### config.mk
export PLATFORM = asap7
export DESIGN_NAME = seq_mul
export DESIGN_NICKNAME = d
export VERILOG_FILES = /design/src/rtl/seq_mul.sv
export SDC_FILE = /design/constraint.sdc
export NUM_CORES = 1
export LEC_CHECK = 0
export BUFFER_PORTS_ARGS = -buffer_cell BUFx4_ASAP7_75t_R
export CORE_ASPECT_RATIO = 1.75
export CORE_UTILIZATION = 36
export CORNER = TC
export CTS_CLUSTER_SIZE = 28
export DETAILED_ROUTE_END_ITERATION = 12
export GPL_ROUTABILITY_DRIVEN = 1
export PLACE_DENSITY = 0.56
export SYNTH_ARGS = -nofsm -noshare
export SYNTH_HDL_FRONTEND = slang
export SYNTH_SLANG_ARGS = --single-unit
### constraint.sdc
# times in ps, capacitances in fF
create_clock -name clk -period 430 [get_ports clk]
set_clock_uncertainty 15 [all_clocks]
set_input_delay 64.5 -clock clk [delete_from_list [all_inputs] [get_ports clk]]
set_output_delay 64.5 -clock clk [all_outputs]
set_load 0.5 [all_outputs]
### src/rtl/seq_mul.sv
// Sequential shift-add multiplier, one multiplier bit per clock, valid/ready on both sides.
// Define MUL_SIGNED_EN for two's-complement operands and product.

// state | meaning
// IDLE  | waiting for operands, in_ready high
// RUN   | W shift-add steps
// DONE  | product valid, waiting for out_ready

module seq_mul #(
  parameter int W = 4
) (
  input  logic           clk,
  input  logic           rst_n,
  input  logic           in_valid,
  output logic           in_ready,
  input  logic [W-1:0]   a,
  input  logic [W-1:0]   b,
  output logic           out_valid,
  input  logic           out_ready,
  output logic [2*W-1:0] p,
  output logic           busy
);

  localparam int CNT_W = $clog2(W + 1);

  typedef enum logic [1:0] {IDLE, RUN, DONE} state_t;

  state_t         state;
  logic [2*W-1:0] mcand;
  logic [2*W-1:0] acc;
  logic [W-1:0]   mplier;
  logic [CNT_W-1:0] cnt;

  logic [2*W-1:0] acc_next;
  logic [2*W-1:0] result;
  logic [W-1:0]   a_mag;
  logic [W-1:0]   b_mag;

  assign acc_next = mplier[0] ? acc + mcand : acc;

`ifdef MUL_SIGNED_EN
  logic sign;

  // Magnitudes are taken as unsigned W-bit values so -2^(W-1) maps to 2^(W-1) exactly.
  assign a_mag  = a[W-1] ? (~a + W'(1)) : a;
  assign b_mag  = b[W-1] ? (~b + W'(1)) : b;
  assign result = sign ? (~acc_next + (2*W)'(1)) : acc_next;

  always_ff @(posedge clk or negedge rst_n) begin
    if (!rst_n) begin
      sign <= 1'b0;
    end else if (state == IDLE && in_valid) begin
      sign <= a[W-1] ^ b[W-1];
    end
  end
`else
  assign a_mag  = a;
  assign b_mag  = b;
  assign result = acc_next;
`endif

  always_ff @(posedge clk or negedge rst_n) begin
    if (!rst_n) begin
      state     <= IDLE;
      in_ready  <= 1'b1;
      out_valid <= 1'b0;
      busy      <= 1'b0;
      p         <= '0;
      acc       <= '0;
      mcand     <= '0;
      mplier    <= '0;
      cnt       <= '0;
    end else begin
      case (state)
        IDLE: begin
          if (in_valid) begin
            mcand    <= {{W{1'b0}}, a_mag};
            mplier   <= b_mag;
            acc      <= '0;
            cnt      <= '0;
            state    <= RUN;
            in_ready <= 1'b0;
            busy     <= 1'b1;
          end
        end
        RUN: begin
          acc    <= acc_next;
          mcand  <= mcand << 1;
          mplier <= mplier >> 1;
          cnt    <= cnt + CNT_W'(1);
          if (cnt == CNT_W'(W - 1)) begin
            p         <= result;
            state     <= DONE;
            out_valid <= 1'b1;
          end
        end
        DONE: begin
          if (out_ready) begin
            out_valid <= 1'b0;
            in_ready  <= 1'b1;
            busy      <= 1'b0;
            state     <= IDLE;
          end
        end
        default: begin
          state     <= IDLE;
          in_ready  <= 1'b1;
          out_valid <= 1'b0;
          busy      <= 1'b0;
        end
      endcase
    end
  end

endmodule

==> flow_metrics.env, run 1 <==
export IMPL_clock_latency_ps=57
export IMPL_hold_viol_final=0
export IMPL_period_share=0.795
export IMPL_cts_buffers=5
export IMPL_outcome="complete, no violations"
export IMPL_multi_input_area_sq_um=16.0
export IMPL_tightestPinTransition_ps=129
export IMPL_worst_setup_path_end_kind="register"
export IMPL_hpwlAfterDp_microns=471
export IMPL_wl_microns=624
export IMPL_synth_cell_types=35
export IMPL_gp_congestion=0.518
export IMPL_ys_seq_area_frac=0.424
export IMPL_setup_viol=0
export IMPL_drt_iter0_drc=36
export IMPL_synthArstFlopShare=1.00
export IMPL_worstHoldPathType="in2async"
export IMPL_maxSlewViolCount=0
export IMPL_critPathMostFrequentCell="MAJx2"
export IMPL_path_clk_slew_ps=26
export IMPL_setup_worst_path_class="reg2reg"
export IMPL_start_util=0.366
export IMPL_final_cell_mix="36 x DFFASRHQNx1, 36 x TIEHIx1, 27 x INVx1, 27 x BUFx4, 19 x AO21x1"
export IMPL_grt_pass1_wl_mm=1.02
export IMPL_firstDrtPassIters=2
export IMPL_ys_dominant_reg_cell="DFFASRHQNx1"
export IMPL_yosysWarnings=1
export IMPL_peakVddDrop_mv=3.19
export IMPL_rsz0062_at_grt="false"
export IMPL_required_ps=454
export IMPL_cts_tree="built"
export IMPL_critPathSlowestCell="DFFASRHQNx1"
export IMPL_crit_path_max_fanout=5
export IMPL_seq_area_sq_um=13.6
export IMPL_grt_max_degree=37
export IMPL_antenna_cells=0
export IMPL_avgSynthCellArea_sq_um=0.144
export IMPL_ys_seq_elements=36
export IMPL_wl_per_cell_microns=1.69
export IMPL_syn2layout_area_growth_pct=19.7
export IMPL_fp_row_count=46
export IMPL_reg2reg_depth=8
export IMPL_min_period_ps=342
export IMPL_grt_overflow=0
export IMPL_vias=2117
export IMPL_fmax_mhz=2920
export IMPL_ioPinCount=23
export IMPL_fp_dieH_microns=14.5
export IMPL_port_buffers=22
export IMPL_leakagePower_nw=24.5
export IMPL_drc=0
export IMPL_ff2ff_setup_slack_ps=88
export IMPL_crit_chain="NOR2x1, FAx1, MAJx2, MAJx2, OA21x2, XNOR2x1, AND4x1, AO221x1"
export IMPL_cts_setup_buffers=0
export IMPL_cts_htree_levels=2
export IMPL_r2r_start="acc[0]$_DFFE_PN0P_"
export IMPL_clock_sinks=36
export IMPL_grt_pass1_vias=2042
export IMPL_relSlewSlack=0.596
export IMPL_max_stage_delay_ps=77
export IMPL_cts_hold_repair_buffers=0
export IMPL_powerDensity_mw_per_mm2=16800
export IMPL_r2r_end="acc[6]$_DFFE_PN0P_"
export IMPL_worstSetupStartpointType="register"
export IMPL_postRouteAntennaNets=0
export IMPL_fin_nets=289
export IMPL_cts_buffer_depth=2
export IMPL_netlist_instances=224
export IMPL_cts_root_buf="BUFx4"
export IMPL_vias_per_cell=5.74
export IMPL_post_cts_resized=0
export IMPL_drive_gt1_frac=0.310
export IMPL_die_area_sq_um=133
export IMPL_setup_tns_final_ps=0
export IMPL_fill_cells=456
export IMPL_arrival_ps=366
export IMPL_grt_total_usage=0.0610
export IMPL_drv_cap=0
export IMPL_hold_worst_slack_ps=4.19
export IMPL_core_area_sq_um=87.9
export IMPL_synth_area_sq_um=32.2
export IMPL_die_width_microns=9.15
## worst max-delay path: cells and delay by family, from the launching register on
family,cells,cell delay [ps]
AND/OR/NAND/NOR,2,58
XOR/XNOR,1,26
AO/OA/AOI/OAI,2,51
adder cells (fa/ha/maj),3,98
flip-flops,1,77
## area by class of cell
| class | count | share of cell area |
|---|---|---|
| Tap cell | 92 | 0.0697 |
| Multi-Input combinational cell | 144 | 0.415 |
| Clock inverter | 2 | 0.00417 |
| Inverter | 28 | 0.0322 |
| Timing Repair Buffer | 25 | 0.0651 |
| Tie cell | 36 | 0.0409 |
| Sequential cell | 36 | 0.354 |
| Clock buffer | 6 | 0.0186 |
## worst max-delay path by stage
| stage | cells past startpoint | slack, ps | to | startpoint |
|---|---|---|---|---|
| 2_1_floorplan | 8 | 102 | p[6]$_DFFE_PN0P_ | acc[0]$_DFFE_PN0P_ |
| 3_5_place_dp | 8 | 89 | p[6]$_DFFE_PN0P_ | mcand[0]$_DFFE_PN0P_ |
| 5_1_grt | 8 | 80 | acc[6]$_DFFE_PN0P_ | acc[0]$_DFFE_PN0P_ |
| 6_report | 8 | 88 | acc[6]$_DFFE_PN0P_ | acc[0]$_DFFE_PN0P_ |
| 3_3_place_gp | 8 | 89 | p[6]$_DFFE_PN0P_ | mcand[0]$_DFFE_PN0P_ |
| 4_1_cts | 8 | 88 | acc[6]$_DFFE_PN0P_ | acc[0]$_DFFE_PN0P_ |
## report_power, final
| part | internal (mW) | switching [mW] | leakage (nW) |
|---|---|---|---|
| clock | 0.0328 | 0.0368 | 1.08 |
| combinational | 0.191 | 0.177 | 17.4 |
| sequential | 0.154 | 0.0562 | 5.97 |
| total | 0.378 | 0.270 | 24.5 |
## synth_stat cells, types with 4 or more instances
| master | number | area share |
|---|---|---|
| OR2x2 | 6 | 0.016 |
| MAJx2 | 5 | 0.020 |
| OAI22x1 | 6 | 0.027 |
| DFFASRHQNx1 | 36 | 0.42 |
| XOR2x2 | 4 | 0.020 |
| NOR2x1 | 8 | 0.022 |
| OAI21x1 | 7 | 0.025 |
| AND3x1 | 9 | 0.024 |
| AO22x1 | 4 | 0.016 |
| AND2x2 | 10 | 0.027 |
| NAND2x1 | 13 | 0.035 |
| OA21x2 | 8 | 0.025 |
| AOI21x1 | 9 | 0.033 |
| OA211x2 | 10 | 0.036 |
| AO21x1 | 19 | 0.052 |
| BUFx2 | 12 | 0.027 |
| INVx1 | 27 | 0.037 |
| XNOR2x2 | 6 | 0.030 |
## routing by layer
layer,vias to the layer above,share of wire,wire (microns),GRT usage
M7,-,0,0,0
M5,0,0.030,19,0.0239
M1,816,-,-,-
M3,59,0.58,361,0.141
M4,20,0.038,24,0.0151
M6,0,0,0,0
M2,1222,0.35,218,0.114
## cell families after synthesis
family                     after synthesis  share of synthesized area
AOI/OAI and AO/OA                       72                      0.255
xor gates and xnor gates                14                     0.0716
adders and majority gates                6                     0.0267
buffers and inverters                   43                     0.0775
DFF                                     36                      0.424
other                                    1                    0.00136
and+or+nand+nor                         52                      0.143
## metrics by stage
stage                     worst slack (ps)  cells  instance area (sq um)  power, mW  utilization
after floorplan                        102    259                   33.7      0.536            -
after global placement                89.5    361                   37.6      0.581        0.428
after detailed placement              88.6    361                   37.6      0.585        0.428
after CTS                             88.1    369                   38.5      0.653        0.438
after global routing                  80.0    369                   38.5      0.678        0.438
final                                 88.0    369                   38.5      0.648        0.438
## state kept, by name (all words and copies together), names as in the netlist
name       count
mcand          8
mplier         4
acc            8
state          2
out_valid      1
p              8
busy           1
cnt            3
in_ready       1
Power figures use the tool's default switching activity.
==> run 2, diff against run 1 <==
==> constraint.sdc (replaced) <==
# times in ps, capacitances in fF
create_clock -name clk -period 340 [get_ports clk]
set_clock_uncertainty 15 [all_clocks]
set_input_delay 51 -clock clk [delete_from_list [all_inputs] [get_ports clk]]
set_output_delay 51 -clock clk [all_outputs]
set_load 0.5 [all_outputs]
==> run 2 against run 1 <==
Against the previous run: sequential share of layout area down 0.95 points; cell count up 3.3%; sequential power up 19%; largest power group unchanged; fmax up 5.6%; die area unchanged; critical path type unchanged; sequential cell count unchanged; total power up 30%; register-to-register slack worse by 72 ps.
==> flow_metrics.env, run 2 (same netlist as run 1, synthesis figures left out) <==
export IMPL_outcome="complete, no violations"
export IMPL_peakVddDrop_mv=3.34
export IMPL_clock_latency_ps=55
export IMPL_worstHoldPathType="in2async"
export IMPL_drive_gt1_frac=0.343
export IMPL_min_period_ps=324
export IMPL_grt_pass1_wl_mm=1.04
export IMPL_fin_nets=301
export IMPL_tightestPinTransition_ps=93.4
export IMPL_leakagePower_nw=26.1
export IMPL_port_buffers=22
export IMPL_ioPinCount=23
export IMPL_setup_worst_path_class="reg2reg"
export IMPL_arrival_ps=346
export IMPL_dp_cells=372
export IMPL_fp_row_count=46
export IMPL_firstDrtPassIters=2
export IMPL_die_width_microns=9.15
export IMPL_antenna_cells=0
export IMPL_post_route_util=0.450
export IMPL_fmax_mhz=3090
export IMPL_grt_max_degree=37
export IMPL_drt_iter0_drc=52
export IMPL_clock_sinks=36
export IMPL_final_cells=381
export IMPL_hold_viol_final=0
export IMPL_rsz0062_at_grt="false"
export IMPL_wl_per_cell_microns=1.68
export IMPL_maxSlewViolCount=0
export IMPL_grt_pass1_vias=2117
export IMPL_setup_tns_final_ps=0
export IMPL_fin_ws_ps=16.1
export IMPL_start_util=0.366
export IMPL_path_clk_slew_ps=22
export IMPL_grt_overflow=0
export IMPL_worstSetupStartpointType="register"
export IMPL_grt_total_usage=0.0622
export IMPL_required_ps=362
export IMPL_cts_setup_buffers=0
export IMPL_gp_congestion=0.516
export IMPL_drc=0
export IMPL_reg_top3="acc: 8 flops, mcand: 8 flops, p: 8 flops"
export IMPL_cts_buffer_depth=2
export IMPL_cts_tree="built"
export IMPL_postRouteAntennaNets=0
export IMPL_relSlewSlack=0.708
export IMPL_core_area_sq_um=87.9
export IMPL_period_share=0.953
export IMPL_syn2layout_area_growth_pct=23.0
export IMPL_setup_viol=0
export IMPL_die_area_sq_um=133
export IMPL_cts_htree_levels=2
export IMPL_vias=2206
export IMPL_worst_setup_path_end_kind="register"
export IMPL_final_cell_mix="36 x DFFASRHQNx1, 36 x TIEHIx1, 27 x BUFx4"
export IMPL_seq_area_sq_um=13.6
export IMPL_wl_microns=639
export IMPL_fp_dieH_microns=14.5
export IMPL_cts_root_buf="BUFx4"
export IMPL_vias_per_cell=5.79
export IMPL_hpwlAfterDp_microns=480
export IMPL_place_ws_ps=5.93
export IMPL_multi_input_area_sq_um=16.0
export IMPL_fill_cells=485
export IMPL_powerDensity_mw_per_mm2=21300
export IMPL_cts_buffers=5
export IMPL_crit_path_max_fanout=3
export IMPL_drv_cap=0
-- run 2: final timing paths --
path | startpoint | to | slack [ps] | depth (start not counted)
worst min-delay path | rst_n | p[3]$_DFFE_PN0P_ | 8 | 2
max in group asynchronous | rst_n | in_ready$_DFFE_PN1P_ | 249 | 2
worst max-delay path | acc[1]$_DFFE_PN0P_ | p[6]$_DFFE_PN0P_ | 16 | 8
min in group clk | a[0] | mcand[0]$_DFFE_PN0P_ | 25 | 3
worst min register to register | p[7]$_DFFE_PN0P_ | p[7]$_DFFE_PN0P_ | 42 | 1
worst max register to register | acc[1]$_DFFE_PN0P_ | p[6]$_DFFE_PN0P_ | 16 | 8
-- run 2: final cells by class --
cell class              instances  share of cell area
multi-input cells             144               0.404
flip-flops and latches         36               0.345
repair buffers                 37              0.0910
well taps                      92              0.0678
tie cells                      36              0.0398
inverters                      28              0.0317
clock buffers                   8              0.0210
-- run 2: power by group --
group          internal [mW]  switching, mW
logic                  0.263          0.249
registers              0.195         0.0540
clock network         0.0421         0.0410
-- run 2: stage by stage --
stage          hold WS (ps)  total power, mW  cell area (sq um)
2_1_floorplan          9.33            0.677               33.7
3_3_place_gp           41.8            0.765               38.7
3_5_place_dp           42.4            0.768               38.7
4_1_cts                9.72            0.850               39.6
5_1_grt                9.89            0.882               39.6
6_report               7.53            0.844               39.6
-- run 2: routing by layer --
metal,up-vias,global-route usage,routed length (microns)
M7,-,0,0
M6,0,0,0
M4,19,0.0133,18
M2,1298,0.113,221
M5,0,0.0195,16
M3,49,0.151,383
M1,840,-,-
-- run 2: critical path, cell delays in order (launching register included) --
cell         delay (ps)
DFFASRHQNx1          69
INVx2                20
FAx1                 30
MAJx2                36
MAJx2                31
OA21x2               31
OA211x2              37
OA21x2               25
OAI21x1              11
-- run 2: timing repair --
item / CTS / global route
hold buffers: 1 / 0
resized for setup: 0 / 1
endpoints found under the hold margin: 32 / 0
setup endpoints to repair: 0 / 2
